<file path="src/rtl/timer_axi.sv">
// timer_axi: machine timer (64-bit mtime with prescaler, 64-bit mtimecmp) and
// software interrupt bit (msip), exposed as 32-bit words on an AXI4-Lite slave.
// One write and one read may be outstanding at a time, on independent channels.
module timer_axi #(
    parameter int PRESC_W = 16
) (
    input  logic        clk,
    input  logic        reset,
    // write address channel
    input  logic [31:0] s_axi_awaddr,
    input  logic [2:0]  s_axi_awprot,
    input  logic        s_axi_awvalid,
    output logic        s_axi_awready,
    // write data channel
    input  logic [31:0] s_axi_wdata,
    input  logic [3:0]  s_axi_wstrb,
    input  logic        s_axi_wvalid,
    output logic        s_axi_wready,
    // write response channel
    output logic [1:0]  s_axi_bresp,
    output logic        s_axi_bvalid,
    input  logic        s_axi_bready,
    // read address channel
    input  logic [31:0] s_axi_araddr,
    input  logic [2:0]  s_axi_arprot,
    input  logic        s_axi_arvalid,
    output logic        s_axi_arready,
    // read data channel
    output logic [31:0] s_axi_rdata,
    output logic [1:0]  s_axi_rresp,
    output logic        s_axi_rvalid,
    input  logic        s_axi_rready,
    // interrupt requests towards the core
    output logic        int_req_timer,
    output logic        int_req_soft
);

    // Word index decoded from addr[4:2]; indices 6 and 7 are holes in the map.
    typedef enum logic [2:0] {
        REG_MTIME_LO    = 3'd0,
        REG_MTIME_HI    = 3'd1,
        REG_MTIMECMP_LO = 3'd2,
        REG_MTIMECMP_HI = 3'd3,
        REG_MSIP        = 3'd4,
        REG_PRESC       = 3'd5,
        REG_HOLE_6      = 3'd6,
        REG_HOLE_7      = 3'd7
    } reg_sel_e;

    localparam logic [1:0] RESP_OKAY   = 2'b00;
    localparam logic [1:0] RESP_SLVERR = 2'b10;

    // timer state
    logic [63:0]        mtime;
    logic [63:0]        mtimecmp;
    logic               msip;
    logic [PRESC_W-1:0] presc;
    logic [PRESC_W-1:0] pcnt;

    // held write request
    logic               aw_held;
    reg_sel_e           aw_sel;
    logic               w_held;
    logic [31:0]        w_data;
    logic [3:0]         w_strb;

    // combinational helpers
    logic               tick;
    logic               wr_fire;
    logic               wr_mapped;
    logic               aw_hs;
    logic               w_hs;
    logic               ar_hs;
    logic               b_hs;
    logic               r_hs;
    reg_sel_e           ar_sel;
    logic [63:0]        mtime_inc;
    logic [63:0]        mtime_next;
    logic [31:0]        rd_word;
    logic               rd_err;

    // Address bits outside [4:2] and the protection fields carry no meaning here.
    logic unused_bits;
    assign unused_bits = ^{s_axi_awaddr[31:5], s_axi_awaddr[1:0],
                           s_axi_araddr[31:5], s_axi_araddr[1:0],
                           s_axi_awprot, s_axi_arprot};

    // Replace the strobed bytes of old_word with those of new_word.
    function automatic logic [31:0] merge_bytes(input logic [31:0] old_word,
                                                input logic [31:0] new_word,
                                                input logic [3:0]  strb);
        logic [31:0] result;
        result = old_word;
        for (int b = 0; b < 4; b++) begin
            if (strb[b]) begin
                result[8*b +: 8] = new_word[8*b +: 8];
            end
        end
        return result;
    endfunction

    // Each channel accepts a new beat only while nothing of its kind is held
    // and no response is waiting, which keeps the slave single-outstanding.
    assign s_axi_awready = !aw_held && !s_axi_bvalid;
    assign s_axi_wready  = !w_held && !s_axi_bvalid;
    assign s_axi_arready = !s_axi_rvalid;

    assign aw_hs = s_axi_awvalid && s_axi_awready;
    assign w_hs  = s_axi_wvalid && s_axi_wready;
    assign ar_hs = s_axi_arvalid && s_axi_arready;
    assign b_hs  = s_axi_bvalid && s_axi_bready;
    assign r_hs  = s_axi_rvalid && s_axi_rready;

    // The register write commits once both halves of the request are held,
    // and only once, because bvalid rises in the same cycle.
    assign wr_fire   = aw_held && w_held && !s_axi_bvalid;
    assign wr_mapped = (aw_sel != REG_HOLE_6) && (aw_sel != REG_HOLE_7);

    assign tick      = (pcnt == presc);
    assign mtime_inc = mtime + 64'(tick);
    assign ar_sel    = reg_sel_e'(s_axi_araddr[4:2]);

    // Next mtime: the tick is applied first so that unwritten bytes keep the
    // incremented value (including any low-to-high carry) and written bytes win.
    always_comb begin
        mtime_next = mtime_inc;
        if (wr_fire && aw_sel == REG_MTIME_LO) begin
            mtime_next[31:0] = merge_bytes(mtime_inc[31:0], w_data, w_strb);
        end
        if (wr_fire && aw_sel == REG_MTIME_HI) begin
            mtime_next[63:32] = merge_bytes(mtime_inc[63:32], w_data, w_strb);
        end
    end

    // Read multiplexer over the current register values; sampling these at the
    // AR edge means a same-cycle write is not visible to the read.
    always_comb begin
        rd_word = 32'd0;
        rd_err  = 1'b0;
        case (ar_sel)
            REG_MTIME_LO:    rd_word = mtime[31:0];
            REG_MTIME_HI:    rd_word = mtime[63:32];
            REG_MTIMECMP_LO: rd_word = mtimecmp[31:0];
            REG_MTIMECMP_HI: rd_word = mtimecmp[63:32];
            REG_MSIP:        rd_word = {31'd0, msip};
            REG_PRESC:       rd_word = 32'(presc);
            default:         rd_err  = 1'b1;
        endcase
    end

    // Write channel: capture AW and W independently, issue the response when the
    // write commits, and release both holds at the B handshake.
    always_ff @(posedge clk or negedge reset) begin
        if (!reset) begin
            aw_held      <= 1'b0;
            aw_sel       <= REG_MTIME_LO;
            w_held       <= 1'b0;
            w_data       <= 32'd0;
            w_strb       <= 4'd0;
            s_axi_bvalid <= 1'b0;
            s_axi_bresp  <= RESP_OKAY;
        end else begin
            if (aw_hs) begin
                aw_held <= 1'b1;
                aw_sel  <= reg_sel_e'(s_axi_awaddr[4:2]);
            end
            if (w_hs) begin
                w_held <= 1'b1;
                w_data <= s_axi_wdata;
                w_strb <= s_axi_wstrb;
            end
            if (wr_fire) begin
                s_axi_bvalid <= 1'b1;
                s_axi_bresp  <= wr_mapped ? RESP_OKAY : RESP_SLVERR;
            end else if (b_hs) begin
                s_axi_bvalid <= 1'b0;
                aw_held      <= 1'b0;
                w_held       <= 1'b0;
            end
        end
    end

    // Read channel: sample the selected word at the AR handshake and hold it
    // until the master takes it.
    always_ff @(posedge clk or negedge reset) begin
        if (!reset) begin
            s_axi_rvalid <= 1'b0;
            s_axi_rdata  <= 32'd0;
            s_axi_rresp  <= RESP_OKAY;
        end else begin
            if (ar_hs) begin
                s_axi_rvalid <= 1'b1;
                s_axi_rdata  <= rd_word;
                s_axi_rresp  <= rd_err ? RESP_SLVERR : RESP_OKAY;
            end else if (r_hs) begin
                s_axi_rvalid <= 1'b0;
            end
        end
    end

    // Timer registers: free-running mtime behind the prescaler, plus the
    // software-written compare value, msip and prescaler reload.
    always_ff @(posedge clk or negedge reset) begin
        if (!reset) begin
            mtime    <= 64'd0;
            mtimecmp <= '1;
            msip     <= 1'b0;
            presc    <= '0;
            pcnt     <= '0;
        end else begin
            mtime <= mtime_next;

            if (wr_fire && aw_sel == REG_PRESC) begin
                pcnt <= '0;
            end else if (tick) begin
                pcnt <= '0;
            end else begin
                pcnt <= pcnt + PRESC_W'(1);
            end

            if (wr_fire) begin
                case (aw_sel)
                    REG_MTIMECMP_LO: mtimecmp[31:0]  <= merge_bytes(mtimecmp[31:0], w_data, w_strb);
                    REG_MTIMECMP_HI: mtimecmp[63:32] <= merge_bytes(mtimecmp[63:32], w_data, w_strb);
                    REG_MSIP: begin
                        if (w_strb[0]) begin
                            msip <= w_data[0];
                        end
                    end
                    REG_PRESC:       presc <= PRESC_W'(merge_bytes(32'(presc), w_data, w_strb));
                    default: ;
                endcase
            end
        end
    end

    // Timer interrupt is registered, so it reflects the compare of the values
    // that were current before this edge.
    always_ff @(posedge clk or negedge reset) begin
        if (!reset) begin
            int_req_timer <= 1'b0;
        end else begin
            int_req_timer <= (mtime >= mtimecmp);
        end
    end

    assign int_req_soft = msip;

endmodule

</file>
<file path="config.mk">
export PLATFORM = ihp-sg13g2
export DESIGN_NAME = timer_axi
export DESIGN_NICKNAME = d
export VERILOG_FILES = /design/src/rtl/timer_axi.sv
export SDC_FILE = /design/constraint.sdc
export NUM_CORES = 1
export LEC_CHECK = 0
export BUFFER_PORTS_ARGS = -buffer_cell sg13g2_buf_2
export CORE_MARGIN = 22
export CORE_UTILIZATION = 64
export DETAILED_ROUTE_END_ITERATION = 8
export PLACE_DENSITY = 0.94
export SYNTH_ARGS = -nofsm -noshare
export SYNTH_HDL_FRONTEND = slang
export SYNTH_SLANG_ARGS = --single-unit
</file>
<file path="constraint.sdc">
create_clock -name clk -period 4.9 [get_ports clk]
set_input_delay 0.98 -clock clk [delete_from_list [all_inputs] [get_ports clk]]
set_output_delay 0.98 -clock clk [all_outputs]
set_load 0.02 [all_outputs]
</file>
# == Yosys cells after proc, flatten, opt, wreduce, memory -nomap -nowiden ==
# Index checks and enable logic that the tools add are counted.
# W data, S select, Z words.
# totals
n_memories,0
output_inout_bits,43
latchBits,0
wordCells,98
ram_bits,0
inputBits,113
romBits,0
register_bits,241
# classes
multipliers,0
div_mod_pow,0
order_cmp,1
mux,25
bitwise_logic,0
reduce_logical,33
n_eq_ne,13
n_addsub,2
n_shift,0
# op_table
op,n
$pmux W32 S6,1
$add A64 B1 Y64,1
$ge A64 B64 Y1,1
$mux W32,2
$mux W8,8
$reduce_and A3 Y1,11
$mux W16,2
$add A16 B1 Y16 const B,1
$eq A16 B16 Y1,1
$logic_and A1 B1 Y1,13
$eq A3 B2 Y1 const B,4
$eq A3 B3 Y1 const B,4
$mux W1,10
$eq A3 B1 Y1 const B,2
$logic_not A3 Y1,2
$ne A3 B3 Y1 const B,2
$reduce_or A6 Y1,1
$logic_not A1 Y1,4
$mux W2,2
$reduce_bool A2 Y1,2

# == Depth between registers and ports, before layout ==
# Gate-level depths: netlist of the first run.
# depth
depth_word,6
mapped_depth,12
depth_no_buf,7

# == Least setup slack after synthesis of the first run ==
# Ideal clock, no wire load.
# synth_timing
kind,input to register
from,input port s_axi_araddr[3]
to,register s_axi_rdata[30]
setup_slack_ns,2.803
setup_ns,0.129
n_path_buf,3
stages,6
required_ns,4.771
arrival_ns,1.968
cell_sequence,buf_1 -> inv_1 -> buf_1 -> buf_1 -> mux4_1 -> o21ai_1
# synth_between
elab_chain_cells,2
elab_cells_between_ends,7
cone_classes,eq/ne: 5; mux: 1; reduce/logical: 1
# synth_lines
element,line_no,source
from (decl),24,"input logic [31:0] s_axi_araddr,"
"$eq A3 B3 Y1, or another cell as far along",140,case (ar_sel)
$pmux W32 S6 (*),140,
to (signal assigned),193,s_axi_rdata <= rd_word;
to (decl),29,"output logic [31:0] s_axi_rdata,"
# Mark *: on every way between the ends. The rest lies on a longest branch, timed or not.
# A chain may end at the register's enable or synchronous reset.

# == Worst setup path after layout of the first run ==
# layout_timing
from,register presc[3]
to,register mtime[55]
# layout_between
elab_chain_cells,4
# layout_lines
element,line_no,source
from (decl),57,logic [PRESC_W-1:0] presc;
from (signal assigned),230,"REG_PRESC: presc <= PRESC_W'(merge_bytes(32'(presc), w_data, w_strb));"
$eq A16 B16 Y1 (*),119,assign tick = (pcnt == presc);
$add A64 B1 Y64 (*),120,assign mtime_inc = mtime + 64'(tick);
$mux W8,95,if (strb[b]) begin
$mux W32 (*),130,if (wr_fire && aw_sel == REG_MTIME_HI) begin
via mtime_next[55],78,logic [63:0] mtime_next;
to (signal assigned),211,mtime <= mtime_next;
to (decl),54,logic [63:0] mtime;
# Mark *: on every way through the listed nets, which the timed path passes. The rest lies on a longest branch.

==> results of run 1 <==
final timing paths:
check                                 endpoint  slack, ns
max in group asynchronous            mtime[54]       2.83
min in group asynchronous             pcnt[11]       1.06
worst min-delay path            s_axi_rdata[9]       0.28
worst max-delay path                 mtime[55]       2.42
worst min register to register  s_axi_rdata[9]       0.28
worst max register to register       mtime[55]       2.42
flip-flops by register name, summed over array words and instances (netlist names):
name,count
w_held,1
aw_sel,3
int_req_soft,1
s_axi_bresp,1
s_axi_bvalid,1
mtimecmp,64
pcnt,16
s_axi_rdata,32
w_data,32
mtime,64
s_axi_rvalid,1
int_req_timer,1
presc,16
s_axi_rresp,1
aw_held,1
w_strb,4
worst register-to-register path: cells and delay by family, from the launching register on:
family | cells | stage delay (ns)
flip-flops | 1 | 0.21
buffers and inverters | 2 | 0.53
AO/OA/AOI/OAI | 1 | 0.12
XOR/XNOR | 2 | 0.28
AND/OR/NAND/NOR | 4 | 1.20
layer usage:
layer	global-route usage [%]	vias to the layer above	routed length (µm)
Metal1	-	5396	-
Metal2	29.8	5316	24900
Metal3	17.7	621	22400
Metal4	0.626	23	4000
Metal5	0	-	92
final cells by class:
| type | instances | area [µm²] |
|---|---|---|
| clock buffer | 41 | 1660 |
| tie | 2 | 14.5 |
| multi-input combinational | 1047 | 11000 |
| inverter | 41 | 223 |
| sequential | 239 | 11700 |
| timing repair buffer | 201 | 1620 |
| fill | 1578 | 11300 |
| clock inverter | 1 | 5.44 |
cells by family after synthesis:
| group | Yosys count | share of synthesized area [%] |
|---|---|---|
| buffers and inverters | 188 | 6.45 |
| AO/OA/AOI/OAI | 311 | 12.4 |
| flip-flops | 239 | 48.3 |
| AND/OR/NAND/NOR | 523 | 18.1 |
| XOR/XNOR | 125 | 7.49 |
| other | 1 | 0.0300 |
| multiplexers | 88 | 7.25 |
stage by stage:
step	instance area [µm²]	hold slack (ns)	setup WS (ns)	cells
floorplan	24200	0.273	2.80	1476
global placement	24500	0.272	2.28	1530
detailed placement	24500	0.275	2.18	1530
CTS	26200	0.283	2.48	1572
global route	26200	0.290	2.29	1572
finish	26200	0.280	2.42	1572
cell usage after synthesis:
| master | instances |
|---|---|
| mux2_1 | 80 |
| nor2_2 | 1 |
| nand4_1 | 30 |
| inv_1 | 41 |
| tielo | 1 |
| nand2_1 | 174 |
| nor4_1 | 16 |
| or3_1 | 2 |
| buf_2 | 13 |
| nand2b_1 | 21 |
| or2_1 | 8 |
| nor4_2 | 1 |
| nand3b_1 | 1 |
| a21oi_1 | 98 |
| buf_1 | 116 |
| a21o_1 | 15 |
| xnor2_1 | 64 |
| nor2b_1 | 12 |
| nor3_1 | 28 |
| and4_1 | 6 |
| xor2_1 | 61 |
| nand3_1 | 33 |
| nor2_1 | 139 |
| and2_1 | 37 |
| a22oi_1 | 43 |
| nor3_2 | 4 |
| or4_1 | 2 |
| buf_8 | 13 |
| dfrbpq_1 | 239 |
| a221oi_1 | 8 |
| o21ai_1 | 147 |
| buf_4 | 5 |
| and3_1 | 8 |
| mux4_1 | 8 |
power breakdown:
part	total [mW]	internal [mW]	switching [mW]
Sequential	4.50	3.74	0.763
Combinational	1.74	0.839	0.906
Clock	1.65	1.08	0.568
Total	7.90	5.66	2.24
==> results.env, run 1 <==
CRIT_PATH_START_KIND='register'
POSTCTSHOLDBUFS=0
FINAL_CORE_UTILIZATION_PCT=69.9
VIA_PER_INST=7.22
YOSYSTOPAREACELLSHARE_PCT=48.3
FINAL_LAYOUT_SIZE_SUFFIX_GT1_SHARE_PCT=8.72
POSTCTSSETUPBUFFERS=0
GRT-OVFL-TOTAL=0
CLOCK_TREE.HTREE_LEVEL_COUNT=3
NUMBER_OF_ENDPOINTS_WITH_NEGATIVE_HOLD_SLACK_IN_THE_FINAL_REPORT=0
CTS_NUM_SINKS=239
GRT_START_MAX_NET_PINS=9
NUMBER_OF_STANDARD_CELL_ROWS_IN_THE_FLOORPLAN=51
CRITICAL_PATH.TOP_DELAY_FAMILY='simple AND/OR/NAND/NOR gates'
FIRST_PASS_ITERS=7
FINALMAXSLEWVIOLATIONS=0
FLOW.AREA_GROWTH_FROM_SYNTHESIS_PCT=8.09
CRITPATHKIND='reg2reg'
ROUTE.DETAILED.WL_PER_INST_UM=32.7
DP.FINAL_HPWL_MM=38.1
DESIGN_POWER_TOTAL_mW=7.90
DR_TOTAL_VIAS=11400
DIE_W_UM=239
FINALWIRELENGTH_MM=51.4
CP_DATA_REQUIRED_TIME_NS=5.06
CLKSLEWWORSTSETUPHOLDPATHS_NS=0.03
IOPINCOUNT=156
ANTENNADIODECOUNT=0
ROUTE.DETAILED.DRC=0
TRITONCTS='done'
TAPCELLCOUNT=0
TIMING.CRITICAL_PATH.ARRIVAL_NS=2.64
DRT-INITIAL-DRC-COUNT=904
LEAKAGE_nW=900
CTS-ROOT-TO-SINK-BUFFERS=3
CLK_LATENCY_NS=0.30
FIN_TNS_SETUP_NS=0
PLACE.GP.CONGESTION=0.537
YS_TOP_CELLS_BY_AREA='dfrbpq_1, mux2_1, o21ai_1, nand2_1, nor2_1'
CTS-BUFFERS-INSERTED=39
FIRST_GLOBAL_VIAS=10900
SYNTH_SEQ_CELLS=239
PLACEABLE_CORE_AREA_UM2=37500
SYN-MEAN-INSTANCE-AREA_UM2=16.4
DRTANTENNAVIOLNETS=0
DRV.MAX_CAP_VIOLATION_COUNT=0
CRITICAL_PATH_BUF_INV_COUNT=2
SYNTHESIS.INSTANCES=1475
CRITICAL_PATH.MAX_STAGE_DELAY_NS=0.42
INITIAL_ANTENNA_VIOLATION_COUNT=0
DIE-AREA_UM2=56900
WORST-PATH-STAGES=9
VDD.IR_DROP.WORST_mV=4.77
CTS_ROOT_BUF='buf_8'
SYNTH_AREA_LEADER_CELL='dfrbpq_1'
SYN_AREA_UM2=24200
WORSTSETUPENDPOINTTYPE='register'
FINAL_PERIOD_MINUS_WORST_SETUP_SLACK_NS=2.48
YOSYS.CELL_TYPES.COUNT=34
POST_CTS.RESIZED_INSTANCES=0
WORSTHOLDPATHTYPE='reg2reg'
GRTUSAGETOTAL_PCT=11.7
WORST_HOLD_STARTPOINT='s_axi_rdata[9]'
NNETSFINAL=1684
WIRE_LENGTH_OF_THE_FIRST_GLOBAL_ROUTING_PASS_MM=78.6
LAYOUT_WORST_PATH_CYCLE_SHARE_PCT=50.5
WORST_SETUP_PATH_STARTPOINT='presc[3]'
IO_BUFFERS=89
MAX_FANOUT_VIOLATION_COUNT=0
DIE_HEIGHT_UM=239
LAYOUT_COMMONEST_CELL='dfrbpq_1'
MAX_CLOCK_FREQ_MHz=404
RR_STARTPOINT='presc[3]'
SETUP_VIOLATIONS=0
GRT_SETUP_UNREPAIRED='no'
WORSTMARGINPINSLEW_NS=0.831
WORST_SLEW_MARGIN_REL_PCT=66.9
POWER_DENSITY_nW_PER_UM2=301
STARTING_UTILIZATION_OF_THE_CORE_AREA_PCT=64.7
CRIT_FANOUT=8
OUTCOME='complete, no violations'
WORSTPATHCELLLIST='xor2_1 -> nor4_1 -> nand4_1 -> buf_1 -> nor4_2 -> buf_1 -> nand4_1 -> xor2_1 -> o21ai_1'
CRITICAL-PATH-SLOWEST-CELL='nand4_1'
FRACTION_OF_THE_YOSYS_AREA_TAKEN_BY_SEQUENTIAL_CELLS_PCT=48.3
R2R_CELLS=9
YOSYS_WARNING_TOTAL=1
LAYOUT.CELLS.MOST_COMMON_LIST='dfrbpq_1, nand2_1, o21ai_1, nor2_1, buf_1'
FINCLKSKEW_NS=0.0117
HOLDPATHSTAGES=2
Note: power is estimated with default switching activity, not from simulation.
==> run 2: changes to the inputs <==
CORE_UTILIZATION = 54   (was 64)
PLACE_DENSITY = 0.85   (was 0.94)
clock period = 2 ns   (was 4.9 ns; I/O delays follow)
==> results.env, run 2 (same netlist as run 1, synthesis figures left out) <==
GLOBAL_ROUTE.PEAK_USAGE_LAYER='Metal2'
DESIGN_POWER_TOTAL_mW=19.3
DR_TOTAL_VIAS=11000
DR_WL_METAL4_MM=2.94
P_SW_mW=5.37
POST_LAYOUT_NONFILLER_INSTANCES=1617
NUMBER_OF_ENDPOINTS_WITH_NEGATIVE_HOLD_SLACK_IN_THE_FINAL_REPORT=0
PLACEABLE_CORE_AREA_UM2=44000
CLOCK_TREE.HTREE_LEVEL_COUNT=3
SEQCELLAREA_UM2=11700
INITIAL_ANTENNA_VIOLATION_COUNT=0
TIMING.CRITICAL_PATH.ARRIVAL_NS=2.04
POWER_DENSITY_nW_PER_UM2=725
CLOCKPOWERSHARE_PCT=21.0
DRV.MAX_CAP_VIOLATION_COUNT=0
DPL_WORST_SLACK_NS=0.189
VDD.IR_DROP.WORST_mV=9.50
LEAKAGE_nW=1270
NUMBER_OF_STANDARD_CELL_ROWS_IN_THE_FLOORPLAN=55
GRT-OVFL-TOTAL=0
LAYOUT.CELLS.MOST_COMMON_LIST='dfrbpq_1, nand2_1, o21ai_1, buf_1, nor2_1'
GRT.METAL4_USAGE_PCT=0.207
CTS_NUM_SINKS=239
REG.LARGEST.LIST='mtime x64, mtimecmp x64'
CRITPATHKIND='reg2reg'
CLKSLEWWORSTSETUPHOLDPATHS_NS=0.02
GRTUSAGETOTAL_PCT=10.1
WORSTSETUPENDPOINTTYPE='register'
GR-USAGE-METAL3_PCT=15.9
FINALMAXSLEWVIOLATIONS=0
MAX_CLOCK_FREQ_MHz=532
FIN_TNS_SETUP_NS=0
FINAL_PERIOD_MINUS_WORST_SETUP_SLACK_NS=1.88
PLACE.GP.CONGESTION=0.526
DIE_W_UM=256
METAL3_LENGTH_MM=22.6
POSTLAYOUTSETUPSLACKWORST_NS=0.122
CTS-ROOT-TO-SINK-BUFFERS=3
DRTANTENNAVIOLNETS=0
SHARE_SEQ_OF_TOTAL_POWER_PCT=56.4
DRT-METAL2-WL_MM=24.6
VIA_PER_INST=6.82
IOPINCOUNT=156
POWER_REPORT.INTERNAL_TOTAL_mW=13.9
GRT_UTIL_METAL2_PCT=25.1
WORSTMARGINPINSLEW_NS=0.455
LAYOUT_WORST_PATH_CYCLE_SHARE_PCT=93.9
FINAL_CORE_UTILIZATION_PCT=60.4
WIRE_LENGTH_OF_THE_FIRST_GLOBAL_ROUTING_PASS_MM=76.9
CP_DATA_REQUIRED_TIME_NS=2.16
ANTENNADIODECOUNT=0
POST_DP_CELL_AREA_UM2=24900
WORST_SLEW_MARGIN_REL_PCT=81.8
CRIT_PATH_START_KIND='register'
IO_BUFFERS=89
TRITONCTS='done'
CTS-BUFFERS-INSERTED=39
GRT_START_MAX_NET_PINS=9
MULTIINPUTGATEAREA_UM2=11000
FLOW.AREA_GROWTH_FROM_SYNTHESIS_PCT=9.69
FIRST_GLOBAL_VIAS=10800
DIE_HEIGHT_UM=256
OUTCOME='complete, no violations'
DP.FINAL_HPWL_MM=38.8
GRT_SETUP_UNREPAIRED='no'
HOLDWS_NS=0.239
FIRST_PASS_ITERS=5
PLACE.DETAILED.INSTANCES=1574
FINCLKSKEW_NS=0.0137
MAX_FANOUT_VIOLATION_COUNT=0
ROUTE.DETAILED.WL_PER_INST_UM=31.0
SETUP_VIOLATIONS=0
WORSTHOLDPATHTYPE='in2reg'
FINAL_LAYOUT_SIZE_SUFFIX_GT1_SHARE_PCT=9.21
CRIT_FANOUT=8
SWSHARE_PCT=27.8
LAYOUT_COMMONEST_CELL='dfrbpq_1'
STARTING_UTILIZATION_OF_THE_CORE_AREA_PCT=55.1
ROUTE.DETAILED.DRC=0
CLK_LATENCY_NS=0.30
FINALWIRELENGTH_MM=50.1
CTS_ROOT_BUF='buf_8'
NNETSFINAL=1729
FILLERS=2185
DIE-AREA_UM2=65500
FINALINSTANCEAREA_UM2=26600
PORTION_OF_TOTAL_POWER_ATTRIBUTED_TO_COMBINATIONAL_LOGIC_PCT=22.6
TAPCELLCOUNT=0
DRT-INITIAL-DRC-COUNT=813
==> run 2: cell types whose count changed in the layout (fill, tap and decap cells not counted), sizes merged <==
| cell | before | now |
|---|---|---|
| buf | 242 | 287 |
==> run 2: routing by layer <==
metal | vias up | part of all wire [%]
Metal1 | 5475 | -
Metal2 | 5087 | 49
Metal3 | 460 | 45
Metal4 | 6 | 5.9
Metal5 | - | 0.072
==> run 2: power groups by stage <==
stage                     combinational [mW]  clock (mW)  sequential, mW
final                                   4.35        4.06            10.9
after global routing                    4.80        4.23            11.1
after CTS                               4.31        4.07            10.9
after detailed placement                4.26           0            10.9
after global placement                  4.07           0            10.8
after floorplan                         3.84           0            9.99
==> run 2: path summary, 6_finish.rpt <==
kind / startpoint / to / slack (ns) / cells after the start
max in group asynchronous: reset / s_axi_rdata[26] / 1.01 / 4
worst min register to register: s_axi_rdata[26] / s_axi_rdata[26] / 0.28 / 2
worst max register to register: mtime[3] / mtime[60] / 0.12 / 8
min in group asynchronous: reset / w_held / 0.34 / 1
worst min-delay path: s_axi_rready / s_axi_rvalid / 0.24 / 2
worst max-delay path: mtime[3] / mtime[60] / 0.12 / 8
==> run 2: what timing repair did <==
| item | in CTS | in global routing |
|---|---|---|
| setup buffers | 0 | 1 |
| resized for setup | 0 | 1 |
| endpoints found under the setup margin | 0 | 2 |
| hold buffers | 0 | 0 |
==> run 2: layout make-up <==
type                       count  share of cell area [%]
clock buffer                  41                    6.26
clock inverter                 1                  0.0205
inverter                      41                   0.840
multi-input combinational   1047                    41.2
sequential                   239                    44.0
tie                            2                  0.0546
timing repair buffer         246                    7.56
==> run 2: worst max-delay path: stages (launching register included) <==
cell and delay [ns]:
dfrbpq_1 0.25, nand3_1 0.22, nor3_2 0.22, nand4_1 0.22
nor4_2 0.20, buf_2 0.19, nand4_1 0.20, xnor2_1 0.16
o21ai_1 0.09
==> run 3: changes to the inputs <==
CELL_PAD_IN_SITES_DETAIL_PLACEMENT = 1   (was not set)
CELL_PAD_IN_SITES_GLOBAL_PLACEMENT = 1   (was not set)
CORE_UTILIZATION = 43   (was 54)
PLACE_DENSITY = 0.84   (was 0.85)
==> results.env, run 3 (same netlist as run 1, synthesis figures left out) <==
LEAKAGE_nW=1810
POST_DP_CELL_AREA_UM2=24900
CTS-ROOT-TO-SINK-BUFFERS=3
CRIT_PATH_START_KIND='register'
MAX_FANOUT_VIOLATION_COUNT=0
CTS-BUFFERS-INSERTED=39
CTS_ROOT_BUF='buf_8'
DR_WL_METAL4_MM=1.52
POSTLAYOUTSETUPSLACKWORST_NS=0.109
FINALWIRELENGTH_MM=55.8
TAPCELLCOUNT=0
IO_BUFFERS=89
CLOCK_TREE.HTREE_LEVEL_COUNT=3
WIRE_LENGTH_OF_THE_FIRST_GLOBAL_ROUTING_PASS_MM=84.5
CLK_LATENCY_NS=0.30
FINAL_PERIOD_MINUS_WORST_SETUP_SLACK_NS=1.89
NUMBER_OF_STANDARD_CELL_ROWS_IN_THE_FLOORPLAN=62
WORST_PATH_MOST_REPEATED_CELL='nand4_1'
STARTING_UTILIZATION_OF_THE_CORE_AREA_PCT=43.6
PLACE.GP.CONGESTION=0.502
FIN_TNS_SETUP_NS=0
TIMING.CRITICAL_PATH.ARRIVAL_NS=2.05
PLACEABLE_CORE_AREA_UM2=55600
DPL_WORST_SLACK_NS=0.130
CTS_NUM_SINKS=239
IOPINCOUNT=156
MULTIINPUTGATEAREA_UM2=11000
DR_TOTAL_VIAS=11000
ANTENNADIODECOUNT=0
DIE-AREA_UM2=79200
DRV.MAX_CAP_VIOLATION_COUNT=0
MAX_CLOCK_FREQ_MHz=529
CRITICAL_PATH.MAX_STAGE_DELAY_NS=0.24
VIA_PER_INST=6.77
DRT-METAL2-WL_MM=30.0
LAYOUT_WORST_PATH_CYCLE_SHARE_PCT=94.6
CRITPATHKIND='reg2reg'
ROUTE.DETAILED.DRC=0
NUMBER_OF_ENDPOINTS_WITH_NEGATIVE_HOLD_SLACK_IN_THE_FINAL_REPORT=0
NNETSFINAL=1731
FINALINSTANCEAREA_UM2=26600
FINAL_CORE_UTILIZATION_PCT=47.9
WORSTPATHCELLLIST='and3_1 -> and4_1 -> nand4_1 -> nor4_2 -> buf_8 -> buf_1 -> nand4_1 -> xor2_1 -> o21ai_1'
WORSTHOLDPATHTYPE='in2reg'
POST_LAYOUT_NONFILLER_INSTANCES=1619
FINAL_LAYOUT_SIZE_SUFFIX_GT1_SHARE_PCT=9.70
CRIT_FANOUT=8
DRT-INITIAL-DRC-COUNT=662
GRTUSAGETOTAL_PCT=9.06
WORSTSETUPENDPOINTTYPE='register'
FLOW.AREA_GROWTH_FROM_SYNTHESIS_PCT=9.89
SETUP_VIOLATIONS=0
FINALMAXSLEWVIOLATIONS=0
CP_DATA_REQUIRED_TIME_NS=2.16
DIE_W_UM=281
SEQCELLAREA_UM2=11700
OUTCOME='complete, no violations'
DIE_HEIGHT_UM=281
WORSTMARGINPINSLEW_NS=0.443
CRITICAL-PATH-SLOWEST-CELL='dfrbpq_1'
LAYOUT_COMMONEST_CELL='dfrbpq_1'
VDD.IR_DROP.WORST_mV=19.8
DRTANTENNAVIOLNETS=0
POWER_DENSITY_nW_PER_UM2=733
METAL3_LENGTH_MM=24.3
POSTCTSHOLDBUFS=0
INITIAL_ANTENNA_VIOLATION_COUNT=0
REG.LARGEST.LIST='mtime x64, mtimecmp x64'
WORST_SLEW_MARGIN_REL_PCT=82.3
DP.FINAL_HPWL_MM=43.4
HOLDWS_NS=0.233
CLKSLEWWORSTSETUPHOLDPATHS_NS=0.03
LAYOUT.CELLS.MOST_COMMON_LIST='dfrbpq_1, nand2_1, o21ai_1, nor2_1, buf_1'
FIRST_GLOBAL_VIAS=11400
GRT_START_MAX_NET_PINS=9
GRT-OVFL-TOTAL=0
FINCLKSKEW_NS=0.0136
ROUTE.DETAILED.WL_PER_INST_UM=34.5
GRT_SETUP_UNREPAIRED='no'
TRITONCTS='done'
DESIGN_POWER_TOTAL_mW=19.5
PLACE.DETAILED.INSTANCES=1576
FIRST_PASS_ITERS=5
FILLERS=3734
## run 3: changes by cell type in the layout (fill, tap and decap cells not counted), sizes merged
cell	before	now
buf	287	289
## run 3: power by group
part | switching [mW] | total, mW | internal (mW)
combinational | 2.43 | 4.55 | 2.12
sequential | 1.70 | 10.9 | 9.15
clock | 1.45 | 4.10 | 2.65
total | 5.58 | 19.5 | 13.9
## run 3: metal layers
layer | GRT usage, % | share of wire [%]
Metal2 | 23.1 | 54
Metal3 | 14.1 | 44
Metal4 | 0 | 2.7
Metal5 | 0 | 0.0090
## run 3: path summary, 6_finish.rpt
| kind | from | endpoint | slack [ns] | cells after the start |
|---|---|---|---|---|
| setup / recovery | mtime[16] | mtime[53] | 0.11 | 9 |
| hold / removal | s_axi_rready | s_axi_rvalid | 0.23 | 2 |
| setup reg to reg | mtime[16] | mtime[53] | 0.11 | 9 |
| hold reg to reg | s_axi_rdata[16] | s_axi_rdata[16] | 0.28 | 2 |
| max in group asynchronous | reset | w_data[11] | 1.00 | 4 |
| min in group asynchronous | reset | presc[3] | 0.35 | 1 |
## run 3: final cells by class
class / instances / area share [%]
Timing Repair Buffer: 248 / 7.73
Sequential cell: 239 / 44.0
Tie cell: 2 / 0.0545
Inverter: 41 / 0.838
Clock buffer: 41 / 6.25
Clock inverter: 1 / 0.0204
Multi-Input combinational cell: 1047 / 41.1
## run 3: what timing repair did
action | in CTS | in global routing
resized for setup | 0 | 1
endpoints found under the hold margin | 0 | 0
setup buffers | 0 | 1
setup endpoints to repair | 0 | 2
## run 3: critical path: cells and delay by family, from the launching register on
| family | cells | cell delay [ns] |
|---|---|---|
| XOR/XNOR | 1 | 0.13 |
| buffers and inverters | 2 | 0.27 |
| flip-flops | 1 | 0.24 |
| AND/OR/NAND/NOR | 5 | 1.01 |
| AO/OA/AOI/OAI | 1 | 0.10 |
